[config.mk]
export PLATFORM = asap7
export DESIGN_NAME = step_clk_gen
export DESIGN_NICKNAME = d
export VERILOG_FILES = /design/src/rtl/step_clk_gen.sv
export SDC_FILE = /design/constraint.sdc
export NUM_CORES = 1
export LEC_CHECK = 0
export ABC_AREA = 1
export BUFFER_PORTS_ARGS = -buffer_cell BUFx2_ASAP7_75t_R
export CAP_MARGIN = 0
export CELL_PAD_IN_SITES_DETAIL_PLACEMENT = 0
export CELL_PAD_IN_SITES_GLOBAL_PLACEMENT = 1
export CORE_ASPECT_RATIO = 1.75
export CORE_MARGIN = 0.75
export CORE_UTILIZATION = 30
export CORNER = TC
export CTS_CLUSTER_DIAMETER = 50
export DETAILED_ROUTE_END_ITERATION = 16
export PLACE_DENSITY_LB_ADDON = 0.1
export SYNTH_ARGS = -nofsm -noshare
export SYNTH_HDL_FRONTEND = slang
export SYNTH_SLANG_ARGS = --single-unit
export TNS_END_PERCENT = 30
[constraint.sdc]
# times in ps, capacitances in fF
create_clock -name raw_clk -period 440 [get_ports raw_clk]
set_input_delay 66 -clock raw_clk [delete_from_list [all_inputs] [get_ports raw_clk]]
set_output_delay 66 -clock raw_clk [all_outputs]
set_load 1 [all_outputs]
[src/rtl/step_clk_gen.sv]
// Single-step clock front end: synchronises and debounces the step button and
// the mode switch, and turns each accepted press into one fixed-width
// manual_clk pulse for the CPU clock controller.

// Two-flop synchroniser for one asynchronous input.
module step_clk_sync (
  input  logic raw_clk,
  input  logic rst,
  input  logic d,
  output logic q
);
  logic meta;

  // First flop may go metastable; the second gives it a full cycle to settle.
  always_ff @(posedge raw_clk or negedge rst) begin
    if (!rst) begin
      meta <= 1'b0;
      q    <= 1'b0;
    end else begin
      meta <= d;
      q    <= meta;
    end
  end
endmodule

module step_clk_gen #(
  parameter int DEBOUNCE_CYCLES = 500000,
  parameter int PULSE_CYCLES    = 1000
) (
  input  logic        raw_clk,
  input  logic        rst,
  input  logic        btn,
  input  logic        mode_sw,
  output logic        manual_clk,
  output logic        auto_en,
  output logic        busy,
  output logic [15:0] step_count
);
  localparam int NUM_SYNC = 2;
  localparam logic [31:0] DB_LAST    = 32'(DEBOUNCE_CYCLES - 1);
  localparam logic [31:0] PULSE_LAST = 32'(PULSE_CYCLES - 1);

  typedef enum logic [2:0] {
    IDLE,
    PRESS_DB,
    PULSE,
    HOLD,
    RELEASE_DB
  } state_t;

  // bit 0 = button, bit 1 = mode switch
  logic [NUM_SYNC-1:0] raw_in;
  logic [NUM_SYNC-1:0] sync_q;
  logic                btn_s;
  logic                mode_s;

  assign raw_in = {mode_sw, btn};
  assign btn_s  = sync_q[0];
  assign mode_s = sync_q[1];

  genvar gi;
  generate
    for (gi = 0; gi < NUM_SYNC; gi++) begin : g_sync
      step_clk_sync u_sync (
        .raw_clk (raw_clk),
        .rst     (rst),
        .d       (raw_in[gi]),
        .q       (sync_q[gi])
      );
    end
  endgenerate

  // ---------------------------------------------------------------------------
  // Mode switch debounce
  // ---------------------------------------------------------------------------
  logic [31:0] mcnt;
  logic        auto_en_q;

  // Count consecutive cycles where the synchronised switch disagrees with the
  // accepted level; any agreement restarts the count, so short glitches die.
  always_ff @(posedge raw_clk or negedge rst) begin
    if (!rst) begin
      mcnt      <= '0;
      auto_en_q <= 1'b0;
    end else if (mode_s == auto_en_q) begin
      mcnt <= '0;
    end else if (mcnt == DB_LAST) begin
      mcnt      <= '0;
      auto_en_q <= ~auto_en_q;
    end else begin
      mcnt <= mcnt + 32'd1;
    end
  end

  // ---------------------------------------------------------------------------
  // Button FSM
  // ---------------------------------------------------------------------------
  state_t      state_q, state_d;
  logic [31:0] cnt_q, cnt_d;
  logic        mclk_q, mclk_d;
  logic        busy_q;
  logic        step_inc;
  logic [15:0] step_count_q;

  // Next-state: press debounce, fixed-width pulse, then a debounced release
  // before the next press can be seen. The pulse phase ignores the button
  // and the mode so it always runs to full width.
  always_comb begin
    state_d  = state_q;
    cnt_d    = cnt_q;
    mclk_d   = mclk_q;
    step_inc = 1'b0;
    case (state_q)
      IDLE: begin
        mclk_d = 1'b0;
        if (btn_s && auto_en_q) begin
          state_d = PRESS_DB;
          cnt_d   = '0;
        end
      end
      PRESS_DB: begin
        if (!btn_s) begin
          state_d = IDLE;
          cnt_d   = '0;
        end else if (cnt_q == DB_LAST) begin
          state_d  = PULSE;
          cnt_d    = '0;
          mclk_d   = 1'b1;
          step_inc = 1'b1;
        end else begin
          cnt_d = cnt_q + 32'd1;
        end
      end
      PULSE: begin
        if (cnt_q == PULSE_LAST) begin
          state_d = HOLD;
          cnt_d   = '0;
          mclk_d  = 1'b0;
        end else begin
          cnt_d  = cnt_q + 32'd1;
          mclk_d = 1'b1;
        end
      end
      HOLD: begin
        mclk_d = 1'b0;
        if (!btn_s) begin
          state_d = RELEASE_DB;
          cnt_d   = '0;
        end
      end
      RELEASE_DB: begin
        mclk_d = 1'b0;
        if (btn_s) begin
          state_d = HOLD;
        end else if (cnt_q == DB_LAST) begin
          state_d = IDLE;
          cnt_d   = '0;
        end else begin
          cnt_d = cnt_q + 32'd1;
        end
      end
      default: begin
        state_d = IDLE;
        cnt_d   = '0;
        mclk_d  = 1'b0;
      end
    endcase
  end

  // State, counter and registered outputs; busy is derived from the next
  // state so it lines up exactly with the state register.
  always_ff @(posedge raw_clk or negedge rst) begin
    if (!rst) begin
      state_q      <= IDLE;
      cnt_q        <= '0;
      mclk_q       <= 1'b0;
      busy_q       <= 1'b0;
      step_count_q <= '0;
    end else begin
      state_q      <= state_d;
      cnt_q        <= cnt_d;
      mclk_q       <= mclk_d;
      busy_q       <= (state_d != IDLE);
      step_count_q <= step_count_q + 16'(step_inc);
    end
  end

  assign manual_clk = mclk_q;
  assign auto_en    = auto_en_q;
  assign busy       = busy_q;
  assign step_count = step_count_q;
endmodule

==> flow_summary.json, run 1 <==
{
  "max_stage_delay_ps": 68,
  "synthTopCellsByArea": "DFFASRHQNx1 (39%), NAND2x1 (10%), NOR2x1 (7.1%)",
  "fp.coreArea_um2": 289,
  "slew_headroom_pct": 40.3,
  "crit_type": "reg2reg",
  "p_leak_uw": 0.0730,
  "wl_m2_um": 670,
  "initial_core_util_pct": 30.3,
  "finClkSkew_ps": 4.43,
  "required_ps": 479,
  "htreeDepth": 3,
  "top_layer_used": "M5",
  "cts_buffers": 9,
  "num_rows": 83,
  "p_clk_share_pct": 56.4,
  "yosysTopAreaCellShare_pct": 38.9,
  "wire_per_inst_um": 2.01,
  "ir_drop_uv": 1370,
  "grt-ovfl-total": 0,
  "cts_buffer_depth": 2,
  "worstPathCellList": "INVx1 -> OR3x2 -> NAND2x2 -> NAND2x2 -> NAND2x2 -> NOR2x2 -> NAND2x2 -> NOR2x1 -> NAND2x1 -> AND3x2",
  "place_area_um2": 96.9,
  "start_kind": "register",
  "dp.cells": 932,
  "arrival_ps": 412,
  "die-area_um2": 348,
  "synthFlopType": "DFFASRHQNx1",
  "min_period_ps": 372,
  "cts.sinks": 90,
  "post-route-period-util_pct": 84.6,
  "drive_gt1_share_pct": 18.9,
  "post-cts-setup-buffer-count": 0,
  "fin_ws_ps": 67.5,
  "synthArstFlopShare_pct": 100,
  "n_antenna_cell": 0,
  "final_max_slew_viol_count": 0,
  "post-dp-hpwl_um": 1470,
  "postCtsHoldBufs": 0,
  "seq_power_share_pct": 38.9,
  "drt_pass1_iterations": 4,
  "synth_cells": 667,
  "syn_avg_cell_area_um2": 0.131,
  "first_global_vias": 5560,
  "yosys_warnings": 1,
  "path_clk_slew_ps": 19,
  "area_growth_pct": 13.5,
  "totalWireLength_um": 1910,
  "grt_pass1_wl_um": 3000,
  "seq_area_frac_synth_pct": 38.9,
  "insertion_delay_ps": 58,
  "p_sw_uw": 111,
  "yosysUniqueCellTypes": 38,
  "cts_tree": "built",
  "comb_power_share_pct": 4.6,
  "slowest_stage": "DFFASRHQNx1",
  "intPower_uw": 238,
  "globalplace.congestion": 0.549,
  "rsz0062_at_grt": "no",
  "portBuffers": 22,
  "final_area_um2": 99.4,
  "min_path_type": "in2reg",
  "tns_ps": 0,
  "via_count": 5767,
  "timing.fmax_ghz": 2.68,
  "crit_top_cell": "NAND2x2",
  "power_uw": 348,
  "end_kind": "register",
  "p_sw_share_pct": 31.7,
  "p_per_area_nw_per_um2": 3510,
  "ant_nets": 0,
  "cap_violations": 0,
  "netlist_area_um2": 87.6,
  "ioPinCount": 23,
  "ys_ff_latch": 90,
  "die_w_um": 14.4,
  "fin_cells": 948,
  "grt_max_degree": 54,
  "cts_root_buffer": "BUFx8",
  "dr_wl_m3_um": 1110,
  "hold_viol": 0,
  "viasPerCell": 6.08,
  "crit_path_max_fanout": 14,
  "drtIter0Drc": 68,
  "synth_most_common_cell": "INVx1",
  "ctsResizeCount": 0,
  "grt_util_all_layers_pct": 7.02,
  "drc_errors": 0,
  "tightest_slew_ps": 191,
  "die_y_um": 24.1,
  "dp_slack_ps": 69.6,
  "status": "completed",
  "synth_top_cell_by_area": "DFFASRHQNx1",
  "synthTopCellsByCount": "INVx1 (104), NAND2x1 (101), DFFASRHQNx1 (90)",
  "nets": 781,
  "setup_violations": 0,
  "wl_m4_um": 79
}
[flip-flops by register name, summed over array words and instances, names as in the netlist]
| signal | flops |
|---|---|
| auto_en | 1 |
| busy | 1 |
| cnt_q | 32 |
| g_sync.u_sync.meta | 2 |
| g_sync.u_sync.q | 2 |
| manual_clk | 1 |
| mcnt | 32 |
| state_q | 3 |
| step_count | 16 |
[layout by cell type, fill, tap and decap left out, types with 2 or more instances in the layout]
master       synthesis  layout
XOR2x2              20      20
INVx4                1       2
INVx1              104     104
OR3x1               12      12
NAND2x1            101     101
BUFx2                7      21
NOR2x2               8       8
AND4x1              16      16
TIEHIx1              1      90
NAND3x1             13      13
INVx3                1       2
OR5x1                4       4
AND3x1              63      63
BUFx8                0      10
BUFx10               0       2
AND5x1               6       6
AOI21x1             14      14
NOR3x1              10      10
OA21x2               7       7
OR4x1                5       5
OR3x2                4       4
AND3x2               6       6
BUFx3                2       2
INVx2                6       6
NAND2x2             14      14
NOR2x1              71      71
AND3x4               7       7
DFFASRHQNx1         90      90
OAI21x1             18      18
AND2x2              29      29
AOI211x1             3       3
AO21x1              13      13
[worst paths after layout]
check,endpoint,depth (start not counted),slack (ps),start
max,cnt_q[28]$_DFFE_PN0P_,10,68,state_q[1]$_DFF_PN0_
min in group asynchronous,step_count[14]$_DFF_PN0_,1,26,rst
min reg2reg,g_sync[1].u_sync.q$_DFF_PN0_,1,49,g_sync[1].u_sync.meta$_DFF_PN0_
min,g_sync[1].u_sync.meta$_DFF_PN0_,1,8,mode_sw
max reg2reg,cnt_q[28]$_DFFE_PN0P_,10,68,state_q[1]$_DFF_PN0_
max in group asynchronous,mcnt[27]$_DFF_PN0_,2,311,rst
[worst max-delay path, delay by kind of cell, from the launching register on]
| kind | cells | cell delay (ps) |
|---|---|---|
| buffers and inverters | 1 | 18 |
| AND/OR/NAND/NOR | 9 | 257 |
| flip-flops | 1 | 68 |
[cells by family after synthesis]
logic type,share of synthesized area [%]
AOI/OAI and AO/OA,7.10
xor gates and xnor gates,3.86
buffers and inverters,7.45
DFF,38.9
other,0.0499
and+or+nand+nor,42.6
[final cells by class]
type                       count  area, µm²
clock buffer                  12       2.16
clock inverter                 4      0.379
fill                        1450        190
inverter                     113       5.21
multi-input combinational    449       46.9
sequential                    90       34.1
tap                          166       4.84
tie                           90       3.94
timing repair buffer          24       1.85
[metrics by stage]
step / utilization [%] / hold slack (ps)
2_1_floorplan: - / 44.8
3_3_place_gp: 33.5 / 50.7
3_5_place_dp: 33.5 / 49.5
4_1_cts: 34.4 / 4.59
5_1_grt: 34.4 / 3.52
6_report: 34.4 / 8.44
[layer usage]
layer  vias to the layer above  GRT usage (%)
M7                           -              0
M6                           0              0
M5                           0           2.45
M4                          30           1.23
M3                         176           16.4
M2                        3309           13.7
M1                        2252              -
[power by group through the flow]
stage	Combinational (µW)	Sequential [µW]	Clock (µW)
2_1_floorplan	9.74	139	0
3_3_place_gp	16.3	140	0
3_5_place_dp	16.3	140	0
4_1_cts	16.4	136	204
5_1_grt	17.9	136	210
6_report	16.2	136	197
Note: power is estimated with default switching activity, not from simulation.
==> inputs of run 2 (changes only) <==
==> constraint.sdc (replaced) <==
# times in ps, capacitances in fF
create_clock -name raw_clk -period 331 [get_ports raw_clk]
set_input_delay 49.65 -clock raw_clk [delete_from_list [all_inputs] [get_ports raw_clk]]
set_output_delay 49.65 -clock raw_clk [all_outputs]
set_load 1 [all_outputs]
==> run 2 against run 1 <==
Routed wire length about the same. Via count increased by 3.3%. Register-to-register slack got worse by 55 ps. Die area unchanged. Sequential share of layout area decreased by 1.7 points. Critical path type unchanged. Design area increased by 5.2%. Critical path depth decreased by 3. Count of clock-buffer cells in the layout increased by 1. Utilization increased by 1.8 points. Fmax increased by 17%.
==> flow_summary.json, run 2 (same netlist as run 1, synthesis figures left out) <==
{
  "tightest_slew_ps": 115,
  "crit_path_max_fanout": 9,
  "min_from": "mode_sw",
  "viasPerCell": 5.95,
  "die_y_um": 24.1,
  "post-route-period-util_pct": 96.4,
  "power_uw": 467,
  "fin_ws_ps": 12.1,
  "cts_root_buffer": "BUFx8",
  "timing.fmax_ghz": 3.14,
  "slew_headroom_pct": 63.9,
  "end_kind": "register",
  "path_clk_slew_ps": 18,
  "drc_errors": 0,
  "grt_util_all_layers_pct": 6.95,
  "drive_gt1_share_pct": 24.2,
  "cap_violations": 0,
  "ant_nets": 0,
  "drt_pass1_iterations": 2,
  "initial_core_util_pct": 30.3,
  "arrival_ps": 370,
  "cts.sinks": 90,
  "cts_buffers": 9,
  "area_growth_pct": 19.3,
  "whs_path_depth": 2,
  "holdPathEnd": "g_sync[1].u_sync.meta$_DFF_PN0_",
  "place_area_um2": 101,
  "final_common_cell": "INVx1",
  "die_w_um": 14.4,
  "via_count": 5960,
  "r2r_end": "cnt_q[22]$_DFFE_PN0P_",
  "die-area_um2": 348,
  "nets": 835,
  "insertion_delay_ps": 58,
  "num_rows": 83,
  "finClkSkew_ps": 4.21,
  "portBuffers": 22,
  "final_area_um2": 105,
  "r2r-start": "cnt_q[19]$_DFFE_PN0P_",
  "setup_violations": 0,
  "hold_viol": 0,
  "globalplace.congestion": 0.547,
  "start_kind": "register",
  "cts_tree": "built",
  "min_period_ps": 319,
  "p_per_area_nw_per_um2": 4470,
  "min_path_type": "in2reg",
  "fp.coreArea_um2": 289,
  "fillers": 1470,
  "post-dp-hpwl_um": 1520,
  "final_max_slew_viol_count": 0,
  "dp_slack_ps": -5.70,
  "r2r_cells": 7,
  "grt_pass1_wl_um": 2980,
  "wire_per_inst_um": 1.90,
  "rsz0062_at_grt": "no",
  "htreeDepth": 3,
  "crit_type": "reg2reg",
  "required_ps": 382,
  "ctsResizeCount": 0,
  "first_global_vias": 5762,
  "r2r_setup_slack_ps": 12,
  "grt_max_degree": 33,
  "totalWireLength_um": 1910,
  "cts_buffer_depth": 2,
  "status": "completed",
  "final_cell_mix": "INVx1 (104), NAND2x1 (101), DFFASRHQNx1 (90), TIEHIx1 (90), NOR2x1 (71)",
  "drtIter0Drc": 103,
  "ioPinCount": 23,
  "ir_drop_uv": 1880,
  "n_antenna_cell": 0,
  "grt-ovfl-total": 0,
  "p_leak_uw": 0.0842
}
## run 2: cell count changes in the layout (fill, tap and decap cells not counted), sizes merged
cell | previous run | this run
BUF | 36 | 91
CKINVDC | 0 | 1
INV | 117 | 115
## run 2: worst max-delay path by stage
stage,start,to
floorplan,cnt_q[25]$_DFFE_PN0P_,cnt_q[27]$_DFFE_PN0P_
global placement,state_q[2]$_DFF_PN0_,cnt_q[7]$_DFFE_PN0P_
detailed placement,state_q[2]$_DFF_PN0_,cnt_q[7]$_DFFE_PN0P_
CTS,cnt_q[21]$_DFFE_PN0P_,step_count[13]$_DFF_PN0_
global route,mcnt[0]$_DFF_PN0_,mcnt[31]$_DFF_PN0_
finish,cnt_q[19]$_DFFE_PN0P_,cnt_q[22]$_DFFE_PN0P_
## run 2: worst max-delay path, cell delays in order (launching register included)
cell	delay (ps)
DFFASRHQNx1	83
INVx1	30
OR4x1	43
OR3x1	33
OAI21x1	41
NAND2x2	20
NOR2x2	35
NOR3x1	24
## run 2: report_power, final
part	switching, µW	internal, µW	leakage (µW)
clock	126	137	0.00349
sequential	1.59	179	0.0128
combinational	19.1	4.54	0.0679
total	147	320	0.0842
## run 2: stage by stage
step / hold WS (ps) / std cells / setup TNS (ps) / util, %
after CTS: 5.37 / 1000 / 0 / 36.1
final: 9.93 / 1002 / 0 / 36.2
after global placement: 55.1 / 978 / -1.24 / 34.9
after detailed placement: 55.3 / 978 / -5.70 / 34.9
after global routing: 5.19 / 1002 / 0 / 36.2
after floorplan: 28.5 / 756 / 0 / -
## run 2: final cells by class
cell class | instances | area [µm²] | area share (%)
multi-input cells | 449 | 46.9 | 44.9
flip-flops and latches | 90 | 34.1 | 32.6
repair buffers | 78 | 6.77 | 6.47
inverters | 113 | 5.21 | 4.98
well taps | 166 | 4.84 | 4.63
tie cells | 90 | 3.94 | 3.76
clock buffers | 13 | 2.23 | 2.13
clock inverters | 3 | 0.539 | 0.516
## run 2: what timing repair did
| action | 4_1_cts | 5_1_grt |
|---|---|---|
| setup endpoints to repair | 2 | 1 |
| hold buffers | 3 | 0 |
| setup buffers | 3 | 2 |
| endpoints found under the hold margin | 5 | 0 |
| pin swaps | 1 | 0 |
## run 2: layer usage
metal | routed length [µm] | track usage (%) | vias to the layer above
M1 | - | - | 2359
M2 | 698 | 13.3 | 3455
M3 | 1120 | 16.4 | 114
M4 | 40 | 0.990 | 32
M5 | 52 | 2.70 | 0
M6 | 0 | 0 | 0
M7 | 0 | 0 | -
==> inputs of run 3 (changes only) <==
--- a/config.mk
+++ b/config.mk
@@ -8,15 +8,12 @@
 export ABC_AREA = 1
 export BUFFER_PORTS_ARGS = -buffer_cell BUFx2_ASAP7_75t_R
 export CAP_MARGIN = 0
-export CELL_PAD_IN_SITES_DETAIL_PLACEMENT = 0
-export CELL_PAD_IN_SITES_GLOBAL_PLACEMENT = 1
 export CORE_ASPECT_RATIO = 1.75
 export CORE_MARGIN = 0.75
 export CORE_UTILIZATION = 30
 export CORNER = TC
 export CTS_CLUSTER_DIAMETER = 50
 export DETAILED_ROUTE_END_ITERATION = 16
-export PLACE_DENSITY_LB_ADDON = 0.1
 export SYNTH_ARGS = -nofsm -noshare
 export SYNTH_HDL_FRONTEND = slang
 export SYNTH_SLANG_ARGS = --single-unit
==> run 3 against run 2 <==
Worst hold slack got worse by 6.2 ps. Clock skew decreased by 0.61 ps. Design area decreased by 0.29%. Total power decreased by 5.1%. First-iteration DRC count increased by 11%.
==> flow_summary.json, run 3 (same netlist as run 1, synthesis figures left out) <==
{
  "grt-ovfl-total": 0,
  "crit_type": "reg2reg",
  "wl_m4_um": 54,
  "ir_drop_uv": 1820,
  "ant_nets": 0,
  "cts_root_buffer": "BUFx8",
  "min_period_ps": 325,
  "tns_ps": 0,
  "slew_headroom_pct": 59.4,
  "finClkSkew_ps": 3.60,
  "crit_path_max_fanout": 7,
  "wire_per_inst_um": 1.73,
  "num_rows": 83,
  "crit_top_cell": "NAND2x2",
  "portBuffers": 22,
  "final_area_um2": 104,
  "drc_errors": 0,
  "required_ps": 369,
  "cts_buffer_depth": 2,
  "max_stage_delay_ps": 71,
  "rsz0062_at_grt": "yes",
  "nets": 835,
  "grt_util_all_layers_pct": 6.37,
  "globalplace.congestion": 0.609,
  "power_uw": 444,
  "end_kind": "register",
  "status": "completed",
  "grt_max_degree": 39,
  "die_w_um": 14.4,
  "die_y_um": 24.1,
  "totalWireLength_um": 1730,
  "initial_core_util_pct": 30.3,
  "timing.fmax_ghz": 3.08,
  "via_count": 5919,
  "final_cell_mix": "INVx1 (104), NAND2x1 (101), DFFASRHQNx1 (90), TIEHIx1 (90), NOR2x1 (71)",
  "final_max_slew_viol_count": 0,
  "p_per_area_nw_per_um2": 4250,
  "arrival_ps": 363,
  "min_path_type": "in2async",
  "tightest_slew_ps": 130,
  "worstPathCellList": "INVx1 -> OR3x2 -> NAND2x2 -> NAND2x2 -> NAND2x2 -> BUFx6f -> INVx8 -> NAND3x2 -> BUFx6f -> AND3x4",
  "p_leak_uw": 0.0840,
  "start_kind": "register",
  "path_clk_slew_ps": 18,
  "dr_wl_m3_um": 1060,
  "drive_gt1_share_pct": 24.2,
  "first_global_vias": 5761,
  "place_area_um2": 101,
  "insertion_delay_ps": 57,
  "cap_violations": 0,
  "setup_violations": 0,
  "post-dp-hpwl_um": 1400,
  "grt_pass1_wl_um": 2780,
  "ioPinCount": 23,
  "wl_m2_um": 548,
  "n_antenna_cell": 0,
  "drt_pass1_iterations": 4,
  "cts.sinks": 90,
  "fin_ws_ps": 6.36,
  "final_common_cell": "INVx1",
  "cts_tree": "built",
  "post-route-period-util_pct": 98.1,
  "fp.coreArea_um2": 289,
  "fin_hold_ws_ps": 3.68,
  "hold_viol": 0,
  "area_growth_pct": 19.0,
  "slowest_stage": "DFFASRHQNx1",
  "viasPerCell": 5.91,
  "die-area_um2": 348,
  "drtIter0Drc": 114,
  "cts_buffers": 9,
  "dp_slack_ps": 2.88,
  "htreeDepth": 3
}
run 3: final timing paths:
kind | start | to | slack, ps | cells after the start
worst max register to register | state_q[2]$_DFF_PN0_ | cnt_q[9]$_DFFE_PN0P_ | 6 | 10
worst max-delay path | state_q[2]$_DFF_PN0_ | cnt_q[9]$_DFFE_PN0P_ | 6 | 10
worst min register to register | g_sync[0].u_sync.meta$_DFF_PN0_ | g_sync[0].u_sync.q$_DFF_PN0_ | 50 | 1
max in group asynchronous | rst | cnt_q[28]$_DFFE_PN0P_ | 231 | 2
min in group raw_clk | mode_sw | g_sync[1].u_sync.meta$_DFF_PN0_ | 10 | 2
worst min-delay path | rst | mcnt[21]$_DFF_PN0_ | 4 | 1
run 3: timing repair:
| action | 4_1_cts | 5_1_grt |
|---|---|---|
| endpoints found under the hold margin | 2 | 0 |
| gates resized for setup | 0 | 1 |
| setup buffers | 0 | 4 |
| hold buffers | 2 | 0 |
| setup endpoints to repair | 0 | 8 |
run 3: metal layers:
| layer | GRT usage, % | part of all wire [%] | vias up |
|---|---|---|---|
| M3 | 15.9 | 61 | 189 |
| M5 | 2.99 | 3.8 | 0 |
| M1 | - | - | 2357 |
| M6 | 0 | 0 | 0 |
| M7 | 0 | 0 | - |
| M4 | 0.808 | 3.1 | 42 |
| M2 | 10.7 | 32 | 3331 |
run 3: area by class of cell:
type | count | area, µm²
fill | 1447 | 185
multi-input combinational | 449 | 47.1
sequential | 90 | 34.1
timing repair buffer | 78 | 6.78
inverter | 113 | 5.21
tap | 166 | 4.84
tie | 90 | 3.94
clock buffer | 12 | 2.06
clock inverter | 3 | 0.262
run 3: critical path: cells and delay by family (launching register included):
| kind | cells | cell delay (ps) |
|---|---|---|
| buffers and inverters | 4 | 79 |
| DFF | 1 | 71 |
| and+or+nand+nor | 6 | 150 |
run 3: power by group:
part | internal [µW] | switching (µW) | leakage (µW)
clock network | 125 | 115 | 0.00314
registers | 179 | 1.39 | 0.0128
logic | 4.43 | 18.8 | 0.0681
run 3: per-stage QoR:
stage	util [%]	std cells
6_report	36.0	1001
5_1_grt	36.0	1001
4_1_cts	35.8	997
3_5_place_dp	35.0	980
3_3_place_gp	35.0	980
2_1_floorplan	-	756
